===== src/rtl/scan_sequencer_if.sv =====
// Control/status bundle between a scan controller and scan_sequencer.
// The skip_mask signal exists only when SCAN_SEQ_SKIP_EN is defined.
interface scan_sequencer_if #(
    parameter int N       = 2,
    parameter int M       = 3,
    parameter int DWELL_W = 8
) ();
    logic               start;
    logic               stop;
    logic               one_shot;
    logic [DWELL_W-1:0] dwell;
    logic [DWELL_W-1:0] blank;
    logic [N-1:0]       addr;
    logic               ena;
    logic               busy;
    logic               wrap;
    logic               done;
`ifdef SCAN_SEQ_SKIP_EN
    logic [M-1:0]       skip_mask;
`endif

    modport master (
        output start, stop, one_shot, dwell, blank,
`ifdef SCAN_SEQ_SKIP_EN
        output skip_mask,
`endif
        input  addr, ena, busy, wrap, done
    );

    modport slave (
        input  start, stop, one_shot, dwell, blank,
`ifdef SCAN_SEQ_SKIP_EN
        input  skip_mask,
`endif
        output addr, ena, busy, wrap, done
    );
endinterface


===== src/rtl/scan_sequencer.sv =====
// Channel-scan sequencer producing addr/ena for a one-hot decoder, with per-channel
// dwell and blanking gap. Define SCAN_SEQ_SKIP_EN to enable the skip_mask channel filter.
module scan_sequencer #(
    parameter int N       = 2,
    parameter int M       = 3,
    parameter int DWELL_W = 8
) (
    input logic            clk,
    input logic            rst,
    scan_sequencer_if.slave bus
);
    typedef enum logic [1:0] {IDLE, ACTIVE, BLANK} state_t;

    state_t             state;
    logic [DWELL_W-1:0] cnt;
    logic               one_shot_q;
    logic [N-1:0]       addr_q;
    logic               ena_q, busy_q, wrap_q, done_q;

    logic [M-1:0]       mask;
    logic [N-1:0]       first_idx, higher_idx, adv_next;
    logic               has_higher, all_masked, adv_end, adv_wrap, expire;
    logic [DWELL_W-1:0] dwell_eff;

`ifdef SCAN_SEQ_SKIP_EN
    assign mask = bus.skip_mask;
`else
    assign mask = '0;
`endif

    // Lowest unmasked channel, and lowest unmasked channel above the current one.
    always_comb begin
        first_idx  = '0;
        higher_idx = '0;
        has_higher = 1'b0;
        for (int i = M - 1; i >= 0; i--) begin
            if (!mask[i]) begin
                first_idx = N'(i);
                if (i > int'(addr_q)) begin
                    higher_idx = N'(i);
                    has_higher = 1'b1;
                end
            end
        end
    end

    assign all_masked = &mask;
    assign adv_end    = all_masked || (!has_higher && one_shot_q);
    assign adv_next   = has_higher ? higher_idx : first_idx;
    assign adv_wrap   = (adv_next <= addr_q);
    assign dwell_eff  = (bus.dwell == '0) ? DWELL_W'(1) : bus.dwell;
    assign expire     = (cnt == DWELL_W'(1)) &&
                        ((state == BLANK) || (state == ACTIVE && bus.blank == '0));

    always_ff @(posedge clk or posedge rst) begin
        if (rst) begin
            state      <= IDLE;
            cnt        <= '0;
            one_shot_q <= 1'b0;
            addr_q     <= '0;
            ena_q      <= 1'b0;
            busy_q     <= 1'b0;
            wrap_q     <= 1'b0;
            done_q     <= 1'b0;
        end else begin
            wrap_q <= 1'b0;
            done_q <= 1'b0;
            if (bus.stop) begin
                state  <= IDLE;
                addr_q <= '0;
                ena_q  <= 1'b0;
                busy_q <= 1'b0;
            end else if (state == IDLE) begin
                if (bus.start && !all_masked) begin
                    state      <= ACTIVE;
                    addr_q     <= first_idx;
                    one_shot_q <= bus.one_shot;
                    ena_q      <= 1'b1;
                    busy_q     <= 1'b1;
                    cnt        <= dwell_eff;
                end
            end else if (state == ACTIVE && cnt == DWELL_W'(1) && bus.blank != '0) begin
                state <= BLANK;
                ena_q <= 1'b0;
                cnt   <= bus.blank;
            end else if (expire) begin
                // Advance: either finish the sweep or move to the next channel.
                if (adv_end) begin
                    state  <= IDLE;
                    addr_q <= '0;
                    ena_q  <= 1'b0;
                    busy_q <= 1'b0;
                    done_q <= one_shot_q;
                end else begin
                    state  <= ACTIVE;
                    addr_q <= adv_next;
                    wrap_q <= adv_wrap;
                    ena_q  <= 1'b1;
                    cnt    <= dwell_eff;
                end
            end else begin
                cnt <= cnt - DWELL_W'(1);
            end
        end
    end

    assign bus.addr = addr_q;
    assign bus.ena  = ena_q;
    assign bus.busy = busy_q;
    assign bus.wrap = wrap_q;
    assign bus.done = done_q;
endmodule


===== src/flat_wrapper.sv =====
// flat-port wrapper written by rule: the top's interface ports become plain ports
module scan_sequencer_flat 
#(
    parameter int N       = 2,
    parameter int M       = 3,
    parameter int DWELL_W = 8
)
  (clk, rst, bus_start, bus_stop, bus_one_shot, bus_dwell, bus_blank, bus_addr, bus_ena, bus_busy, bus_wrap, bus_done);
  scan_sequencer_if #(.N(N), .M(M), .DWELL_W(DWELL_W)) bus_i ();
  input logic clk;
  input logic rst;
  input wire logic [$bits(bus_i.start)-1:0] bus_start;
  input wire logic [$bits(bus_i.stop)-1:0] bus_stop;
  input wire logic [$bits(bus_i.one_shot)-1:0] bus_one_shot;
  input wire logic [$bits(bus_i.dwell)-1:0] bus_dwell;
  input wire logic [$bits(bus_i.blank)-1:0] bus_blank;
  output wire logic [$bits(bus_i.addr)-1:0] bus_addr;
  output wire logic [$bits(bus_i.ena)-1:0] bus_ena;
  output wire logic [$bits(bus_i.busy)-1:0] bus_busy;
  output wire logic [$bits(bus_i.wrap)-1:0] bus_wrap;
  output wire logic [$bits(bus_i.done)-1:0] bus_done;
  assign bus_i.start = bus_start;
  assign bus_i.stop = bus_stop;
  assign bus_i.one_shot = bus_one_shot;
  assign bus_i.dwell = bus_dwell;
  assign bus_i.blank = bus_blank;
  assign bus_addr = bus_i.addr;
  assign bus_ena = bus_i.ena;
  assign bus_busy = bus_i.busy;
  assign bus_wrap = bus_i.wrap;
  assign bus_done = bus_i.done;
  scan_sequencer #(.N(N), .M(M), .DWELL_W(DWELL_W)) u_core (.clk(clk), .rst(rst), .bus(bus_i));
endmodule

===== config.mk =====
export PLATFORM = ihp-sg13g2
export DESIGN_NAME = scan_sequencer_flat
export DESIGN_NICKNAME = d
export VERILOG_FILES = /design/src/rtl/scan_sequencer_if.sv /design/src/rtl/scan_sequencer.sv /design/src/flat_wrapper.sv
export SDC_FILE = /design/constraint.sdc
export NUM_CORES = 1
export LEC_CHECK = 0
export ABC_AREA = 1
export BUFFER_PORTS_ARGS = -buffer_cell sg13g2_buf_2
export CORE_AREA = 24 24 87 90
export CTS_BUF_LIST = sg13g2_buf_2
export DETAILED_ROUTE_END_ITERATION = 7
export DIE_AREA = 0 0 111 114
export GPL_TIMING_DRIVEN = 1
export HOLD_SLACK_MARGIN = 0.08
export PLACE_DENSITY = 0.78
export SKIP_LAST_GASP = 1
export SLEW_MARGIN = 20
export SYNTH_ARGS = -nofsm -noshare
export SYNTH_HDL_FRONTEND = slang
export SYNTH_SLANG_ARGS = --single-unit

===== constraint.sdc =====
create_clock -name clk -period 1.27 [get_ports clk]
set_clock_uncertainty 0.05 [all_clocks]
set_input_delay 0.254 -clock clk [delete_from_list [all_inputs] [get_ports clk]]
set_output_delay 0.254 -clock clk [all_outputs]
set_load 0.005 [all_outputs]

# Word level (Yosys, flattened, before mapping)
# Index checks and enable logic that the tools add are counted.
# Widths: inputs -> output; s select.
# classes
addsub	1
mul	0
div_mod_pow	0
n_lt_le_gt_ge	3
eq_ne	7
shifts	0
mux	44
bitwise	1
n_reduce_logical	19
# ops
operator	n
$mux 8	6
$mux 2	14
$mux 1	24
$logic_not 8->1	2
$reduce_and 3->1	3
$eq 8x1->1 const B	1
$reduce_bool 8->1	1
$sub 8x1->8 const B	1
$reduce_bool 3->1	2
$logic_and 1x1->1	5
$ne 4x4->1 const B	1
$reduce_and 4->1	1
$reduce_bool 4->1	1
$ne 3x2->1 const B	1
$ne 3x3->1 const B	1
$eq 2x1->1 const B	1
$eq 2x2->1 const B	1
$gt 1x2->1 const A	1
$gt 2x2->1 const A	1
$le 2x2->1	1
$logic_not 2->1	1
$ne 2x2->1 const B	1
$reduce_and 2->1	1
$logic_not 1->1	1
other kinds (2)	2
# totals
register_bits	17
latchBits	0
ramBits	0
rom_bits	0
elab_cells	83
memories	0

# Logic depth before layout (Yosys ltp)
# Gate-level depths: netlist (run 1).
# depth
depth_word	10
mapped_depth	11
depth_no_buf	11

# Worst setup path before layout (run 1)
# OpenSTA, ideal clock, no wires.
# synth_path
path_type	register -> register
startpoint	reg u_core.cnt[0]
endpoint	reg u_core.cnt[0]
arrival_time_ns	0.989
slack_ns	0.113
path_stages_with_launch	12
synth_period_minus_slack_ns	1.157
path_cell_list	dfrbpq_1 -> inv_2 -> nor2_2 -> nand2_2 -> nor3_2 -> nand2_2 -> nand2_2 -> nand2_2 -> nand2_2 -> inv_8 -> nand2_2 -> nand2_2
# synth_between
elab_chain_len	5
elab_cells_between_ends	10
cone_classes	add/sub: 1; eq/ne: 2; mux: 3; reduce/logical: 4
# synth_rtl
item	line_no	source
from (decl)	scan_sequencer.sv:15	logic [DWELL_W-1:0] cnt;
from (signal assigned)	scan_sequencer.sv:80	cnt <= dwell_eff;
from (signal assigned)	scan_sequencer.sv:85	cnt <= bus.blank;
from (signal assigned)	scan_sequencer.sv:99	cnt <= dwell_eff;
parallel branches: the longest is 5 deep, another holds $sub 8x1->8	--	
# Parallel ways; which one is timed is not known.
# A chain may end at the register's enable or synchronous reset.

# Worst setup path after layout (run 1)
# layout_path
startpoint	reg u_core.cnt[0]
endpoint	reg u_core.cnt[1]
# Same word-level chain as after synthesis.

==> out/metrics.csv, run 1 <==
stage,metric,value,unit
status,status,"complete, no violations",
critical_path,ff2ff_path_depth,12,
critical_path,critPathMaxFanout,4,
clocking,root_buffer,buf_2,
yosys,synth_cell_types,21,
worst_hold_path,holdCritStartpoint,bus_stop,
clocking,cts_buffers,5,
power_and_ir_drop,p_sw_share,34.5,%
yosys,syn_avg_cell_area,12.7,um2
critical_path,arrival,1.22,ns
yosys,synth_comb_area_leader,simple AND/OR/NAND/NOR gates,
critical_path,slowest_delay,0.20,ns
cells_and_area,fillers,218,
floorplanning,fp.dieArea,0.0127,mm2
timing,slew_viol_final,0,
clocking,tritoncts,built,
yosys,yosys.area_share.simple,51.5,%
critical_path,critPathSlowestCell,dfrbpq_2,
cells_and_area,utilization,64.3,%
critical_path,critPathKind,flip-flop to flip-flop,
drt,post_drt_wl_per_cell,20.7,um
floorplanning,die_w,111,um
critical_path,cp_cell_sequence,inv_2 > nor2_2 > nand2_2 > nor3_2 > buf_2 > buf_2 > nand2_1 > o21ai_1 > nand2_1 > nand2_1 > nand2_2 > nand2_2,
placed_design,dp_cells,199,
run,maxCapViolations,0,
yosys,synth_warnings,1,
timing,tightest_slew,0.275,ns
critical_path,required,1.29,ns
yosys,synth_compound_area_share,3.25,%
global_route,track_usage,4.90,%
global_route,grt_first_pass_wirelength,6.72,mm
clocking,cts.sinks,16,
drt,viasPerCell,5.45,
floorplanning,dieHeight,114,um
timing,fin_tns_setup,0,ns
global_route,globalRouteOverflowTotal,0,
critical_path,critPathCaptureType,flip-flop,
clocking,clock_path_buffers,2,
floorplanning,initial_core_util,54.3,%
yosys,syn_area,0.00206,mm2
yosys,synth_mux_area_share,0.879,%
clocking,clk_pin_slew_worst_paths,0.06,ns
cells_and_area,diodes,0,
drt,antenna_left,0,
drt,drt_iter0_markers,144,
yosys,ys_seq_area_share,38.0,%
drt,drt-total-wl,4.25,mm
worst_hold_path,worstHoldEndpoint,u_core.bus.done,
cells_and_area,syn_to_final_growth,18.5,%
timing,fmax,833,MHz
global_route,antenna_found_initial,0,
power_and_ir_drop,cell_internal_pwr,1380,uW
yosys,synth_nets,184,
timing,final.period_utilization,94.6,%
cells_and_area,drive_gt1_share,34.1,%
critical_path,r2r-end,u_core.cnt[1],
floorplanning,num_rows,16,
clocking,cts-htree-levels,2,
placed_design,routabilityCongestion,0.479,
drt,dr.pass1.iters,4,
cells_and_area,fin_cells,205,
power_and_ir_drop,pwr_density_cell,863,mW/mm2
power_and_ir_drop,p_switching,728,uW
drt,route.detailed.drc,0,
worst_hold_path,worstHoldPathCells,2,
timing,timing_hold_violations_final,0,
power_and_ir_drop,p_seq_share,48.7,%
timing,setup_viol,0,
floorplanning,taps,0,
critical_path,ff2ff_setup_slack,0.07,ns
yosys,synthCells,163,
power_and_ir_drop,p_clk_share,9.2,%
drt,vias,1118,
timing,slew_headroom,89.0,%
clocking,clock_latency,0.19,ns
cells_and_area,nNetsFinal,228,
yosys,synth_seq_cells,16,
critical_path,reg2reg_from,u_core.cnt[0],
power_and_ir_drop,power_frac_comb,42.1,%
global_route,grt_pass1_vias,1081,
floorplanning,core-area,0.00380,mm2
timing,drv_fanout,0,
floorplanning,io_pins,27,
yosys,synthXorXnorAreaFrac,2.11,%
placed_design,dp_hpwl,3.49,mm
placed_design,numPortBuffers,26,
global_route,grt_max_degree,9,
power_and_ir_drop,power_leakage,0.0955,uW
worst_hold_path,hp-class,primary input to flip-flop,
critical_path,cp-start-kind,flip-flop,
timing,fin_crit,1.20,ns
power_and_ir_drop,peakVddDrop,7260,uV
-- flip-flops by register name, indices dropped and copies added, names as in the netlist --
signal and cells:
u_core.bus.addr 2, u_core.bus.busy 1, u_core.bus.done 1, u_core.bus.wrap 1, u_core.cnt 8, u_core.one_shot_q 1, u_core.state 2
-- worst max-delay path: cells and delay by family, from the launching register on --
family                 cells  cell delay [ns]
buffers and inverters      3             0.24
flip-flops                 1             0.20
AND/OR/NAND/NOR            8             0.53
AO/OA/AOI/OAI              1             0.06
-- final cells by class --
type                       instances  area (um2)  share of cell area (%)
inverter                          11        74.4                    3.04
multi-input combinational        135        1190                    48.7
sequential                        16         789                    32.3
clock buffer                       5        45.4                    1.85
timing repair buffer              38         345                    14.1
-- cell usage after synthesis --
library cell  number  area [um2]
nor2b_1            1        9.07
o21ai_1            4        36.3
dfrbpq_1          16         784
nor4_1             1        10.9
buf_4              1        14.5
nor3_2             2        32.7
nor2_2             4        43.5
xnor2_1            3        43.5
inv_2              1        7.26
nor3_1             2        18.1
inv_1              9        49.0
a21o_1             1        12.7
nor2_1            14         102
a21oi_1            2        18.1
nand3_1           13         118
nand2_1           59         428
nand2_2           24         261
mux2_1             1        18.1
nand2b_1           3        27.2
inv_8              1        18.1
and3_1             1        12.7
-- kinds of logic (layout without fill, tap and decap cells) --
logic type	after synthesis	in the layout
xor gates and xnor gates	3	3
muxes	1	1
buffers and inverters	12	54
AOI/OAI and AO/OA	7	7
and+or+nand+nor	124	124
DFF	16	16
-- cells in the final DEF, fill, tap and decap left out, drive strengths merged --
cell     n
dfrbpq  16
nor2b    1
nand2b   3
nor4     1
a21o     1
nor2    18
mux2     1
o21ai    4
nand3   13
xnor2    3
and3     1
a21oi    2
nand2   83
inv     11
buf     43
nor3     4
-- through the flow --
stage / hold slack (ns) / worst slack (ns) / area, um2 / power, uW
after detailed placement: 0.230 / 0.0707 / 2380 / 1910
after CTS: 0.187 / 0.0639 / 2430 / 2100
after global routing: 0.182 / -0.00713 / 2450 / 2260
final: 0.196 / 0.0692 / 2450 / 2110
after global placement: 0.228 / 0.104 / 2380 / 1880
after floorplan: 0.224 / 0.113 / 2060 / 1660
-- what timing repair did --
action	CTS	global route
resized for setup	0	5
hold buffers	0	0
setup endpoints to repair	0	9
endpoints found under the hold margin	0	0
setup buffers	0	2
-- metal layers --
metal   part of all wire, %  global-route usage, %  wire length, um
Metal2                   61                   13.8             2580
Metal3                   37                   6.76             1570
Metal4                  2.5                      0              106
Metal5                    0                      0                0
-- power groups by stage --
stage               registers [uW]  clock network (uW)  logic (uW)
finish                        1030                 194         888
global route                  1050                 219         989
CTS                           1020                 197         882
detailed placement            1030                   0         875
global placement              1030                   0         846
floorplan                     1030                   0         630
-- worst max-delay path by stage --
stage	startpoint	endpoint	slack [ns]	cells past startpoint
floorplan	u_core.cnt[0]	u_core.cnt[0]	0.11	11
global route	u_core.cnt[0]	u_core.cnt[1]	-0.007	12
global placement	bus_blank[4]	u_core.cnt[1]	0.10	11
CTS	u_core.cnt[5]	u_core.cnt[6]	0.06	11
finish	u_core.cnt[0]	u_core.cnt[1]	0.07	12
detailed placement	bus_blank[4]	u_core.cnt[6]	0.07	11
Power figures use the tool's default switching activity.
==> run 2: changes to the inputs <==
--- a/config.mk
+++ b/config.mk
@@ -5,15 +5,14 @@
 export SDC_FILE = /design/constraint.sdc
 export NUM_CORES = 1
 export LEC_CHECK = 0
-export ABC_AREA = 1
 export BUFFER_PORTS_ARGS = -buffer_cell sg13g2_buf_2
-export CORE_AREA = 24 24 87 90
+export CORE_MARGIN = 24
+export CORE_UTILIZATION = 57
 export CTS_BUF_LIST = sg13g2_buf_2
 export DETAILED_ROUTE_END_ITERATION = 7
-export DIE_AREA = 0 0 111 114
 export GPL_TIMING_DRIVEN = 1
 export HOLD_SLACK_MARGIN = 0.08
-export PLACE_DENSITY = 0.78
+export PLACE_DENSITY = 0.82
 export SKIP_LAST_GASP = 1
 export SLEW_MARGIN = 20
 export SYNTH_ARGS = -nofsm -noshare
==> run 2 against run 1 <==
The flow now finishes with violations (setup timing). Core utilization up 14 points. Die area down 3.8%. Non-clock buffer count up 29. Sequential power down 21%. First-iteration DRC count up 66%. Hold slack better by 0.016 ns. Register-to-register slack worse by 0.13 ns. Maximum frequency down 10%.
==> out/metrics.csv, run 2 <==
stage,metric,value,unit,change
clocking,cts.sinks,16,,unchanged
yosys,yosys.area_share.simple,35.2,%,-16 points
power_and_ir_drop,pwr_density_cell,507,mW/mm2,-41%
critical_path,critPathKind,flip-flop to flip-flop,,
status,violations,setup timing,,
cells_and_area,syn_to_final_growth,23.6,%,
power_and_ir_drop,power_leakage,0.0575,uW,-40%
placed_design,post-place-ws,-0.153,ns,-0.224 ns
drt,antenna_left,0,,unchanged
placed_design,placed_area,0.00263,mm2,+10%
clocking,clk_pin_slew_worst_paths,0.05,ns,about the same
cells_and_area,utilization,77.9,%,+14 points
yosys,ys_seq_area_share,35.4,%,-2.5 points
cells_and_area,largest_reg_flops,8,,unchanged
drt,drt-total-wl,5.76,mm,+36%
floorplanning,die_w,110,um,-0.62%
timing,setup_slack,-0.0651,ns,-0.134 ns
yosys,synth_nets,183,,-0.54%
yosys,syn_avg_cell_area,13.7,um2,+7.9%
clocking,clock_latency,0.19,ns,about the same
cells_and_area,multi_input_area,0.00129,mm2,+8.5%
cells_and_area,nNetsFinal,248,,+8.8%
timing,fin_crit,1.34,ns,+0.134 ns
status,status,"finished, violations left",,
yosys,synth_most_common_cell,o21ai_1,,
global_route,antenna_found_initial,0,,unchanged
yosys,synthXorXnorAreaFrac,0.656,%,-1.5 points
global_route,grt_pass1_vias,1468,,+36%
yosys,synth_cell_types,29,,+38%
drt,vias,1556,,+39%
timing,setup_viol,8,,+8
drt,route.detailed.drc,0,,unchanged
timing,slew_headroom,89.5,%,+0.49 points
timing,fmax,749,MHz,-10%
placed_design,dp_hpwl,4.69,mm,+34%
cells_and_area,final_cell_mix,"buf_2 (37), buf_1 (34), o21ai_1 (17)",,
drt,viasPerCell,6.92,,+27%
timing,tightest_slew,0.263,ns,-0.0124 ns
yosys,synthCells,162,,-0.61%
yosys,synth_comb_area_leader,simple AND/OR/NAND/NOR gates,,
floorplanning,io_pins,27,,unchanged
critical_path,critPathMaxFanout,5,,+1
worst_hold_path,hp-class,primary input to flip-flop,,
yosys,synth_seq_cells,16,,unchanged
global_route,busiest_layer,Metal2,,
cells_and_area,diodes,0,,unchanged
global_route,metal4_usage,0.424,%,+0.42 points
yosys,synth_top_cells_by_area,"dfrbpq_1 (35%), o21ai_1 (7.0%), a21oi_1 (5.3%)",,
cells_and_area,fillers,186,,-15%
clocking,root_buffer,buf_2,,
floorplanning,num_rows,15,,-1
floorplanning,initial_core_util,63.0,%,+8.8 points
critical_path,critPathCaptureType,flip-flop,,
timing,final.period_utilization,105,%,+11 points
yosys,yosys.area.top_type,dfrbpq_1,,
run,maxCapViolations,0,,unchanged
global_route,globalRouteOverflowTotal,0,,unchanged
global_route,metal2_usage,16.3,%,+2.5 points
yosys,synth_compound_area_share,20.7,%,+17 points
cells_and_area,final_common_cell,buf_2,,
timing,rsz0062_at_grt,yes,,
drt,post_drt_wl_per_cell,25.6,um,+23%
floorplanning,fp.dieArea,0.0122,mm2,-3.8%
timing,drv_fanout,0,,unchanged
drt,dr.pass1.iters,4,,unchanged
global_route,track_usage,6.59,%,+1.7 points
clocking,cts_hold_buf,0,,unchanged
floorplanning,dieHeight,110,um,-3.2%
cells_and_area,register_area,786,um2,-0.46%
yosys,synth_mux_area_share,0.820,%,-0.059 points
global_route,grt.metal3_usage,10.4,%,+3.6 points
power_and_ir_drop,peakVddDrop,2140,uV,-70%
floorplanning,core-area,0.00351,mm2,-7.7%
drt,drt_iter0_markers,239,,+66%
clocking,cts-htree-levels,2,,unchanged
yosys,syn_area,0.00221,mm2,+7.2%
global_route,grt_first_pass_wirelength,9.04,mm,+34%
cells_and_area,drive_gt1_share,20.9,%,-13 points
global_route,grt_max_degree,9,,unchanged
cells_and_area,top_register,u_core.cnt,,
placed_design,numPortBuffers,26,,unchanged
yosys,synthFlopType,dfrbpq_1,,
cells_and_area,final_area,0.00274,mm2,+12%
yosys,synth_top_area_share,35.4,%,-2.5 points
timing,timing_hold_violations_final,0,,unchanged
yosys,synth_commonest_cells,"o21ai_1 (17), dfrbpq_1 (16), a21oi_1 (13), nand2_1 (12), inv_1 (11)",,
yosys,synth_warnings,1,,unchanged
placed_design,routabilityCongestion,0.525,,+9.6%
clocking,tritoncts,built,,
timing,slew_viol_final,0,,unchanged
clocking,clock_path_buffers,2,,unchanged
floorplanning,taps,0,,unchanged
critical_path,cp-start-kind,flip-flop,,
clocking,cts_buffers,5,,unchanged
critical_path,arrival,1.34,ns,+0.12 ns
critical_path,required,1.28,ns,about the same
timing,fin_tns_setup,-0.249,ns,-0.249 ns
-- run 2: cell type report --
type | instances | share of cell area (%)
clock buffer | 5 | 1.66
inverter | 11 | 2.19
multi-input combinational | 126 | 47.3
sequential | 16 | 28.7
timing repair buffer | 67 | 20.2
-- run 2: timing repair --
| item | CTS | global route |
|---|---|---|
| endpoints found under the setup margin | 7 | 12 |
| setup buffers | 1 | 3 |
| pin swaps | 3 | 4 |
| resized for setup | 2 | 4 |
-- run 2: critical path, stage by stage, from the launching register on --
cell      delay, ns
dfrbpq_2       0.19
nor4_2         0.17
nand3_1        0.10
buf_4          0.11
a221oi_1       0.24
buf_2          0.17
buf_1          0.09
a22oi_1        0.09
-- run 2: logic make-up (layout without fill, tap and decap cells) --
group	after synthesis	in the layout
and+or+nand+nor	79	79
AOI/OAI and AO/OA	45	45
buffers and inverters	20	83
DFF	16	16
xor gates and xnor gates	1	1
muxes	1	1
-- run 2: routing by layer --
layer	part of all wire, %	wire, um	up-vias
Metal5	0.052	3	-
Metal4	9.5	547	4
Metal3	46	2620	110
Metal2	45	2580	709
Metal1	-	-	733
-- run 2: worst paths after layout --
path / startpoint / to / slack, ns / cells after the start
worst min-delay path: bus_one_shot / u_core.one_shot_q / 0.21 / 2
worst max-delay path: u_core.cnt[4] / u_core.cnt[1] / -0.07 / 7
worst min register to register: u_core.bus.busy / u_core.bus.busy / 0.26 / 2
worst max register to register: u_core.cnt[4] / u_core.cnt[1] / -0.07 / 7
max in group asynchronous: rst / u_core.state[1] / 0.66 / 3
min in group asynchronous: rst / u_core.bus.done / 0.28 / 2
-- run 2: power breakdown --
group,internal (uW),switching (uW)
Clock,77.5,102
Sequential,773,35.4
Combinational,158,242
-- run 2: metrics by stage --
| stage | total power, uW | instances | hold WS (ns) |
|---|---|---|---|
| after global placement | 1160 | 216 | 0.244 |
| after global routing | 1460 | 225 | 0.187 |
| after detailed placement | 1190 | 216 | 0.253 |
| after floorplan | 1030 | 162 | 0.220 |
| final | 1390 | 225 | 0.213 |
| after CTS | 1370 | 222 | 0.209 |
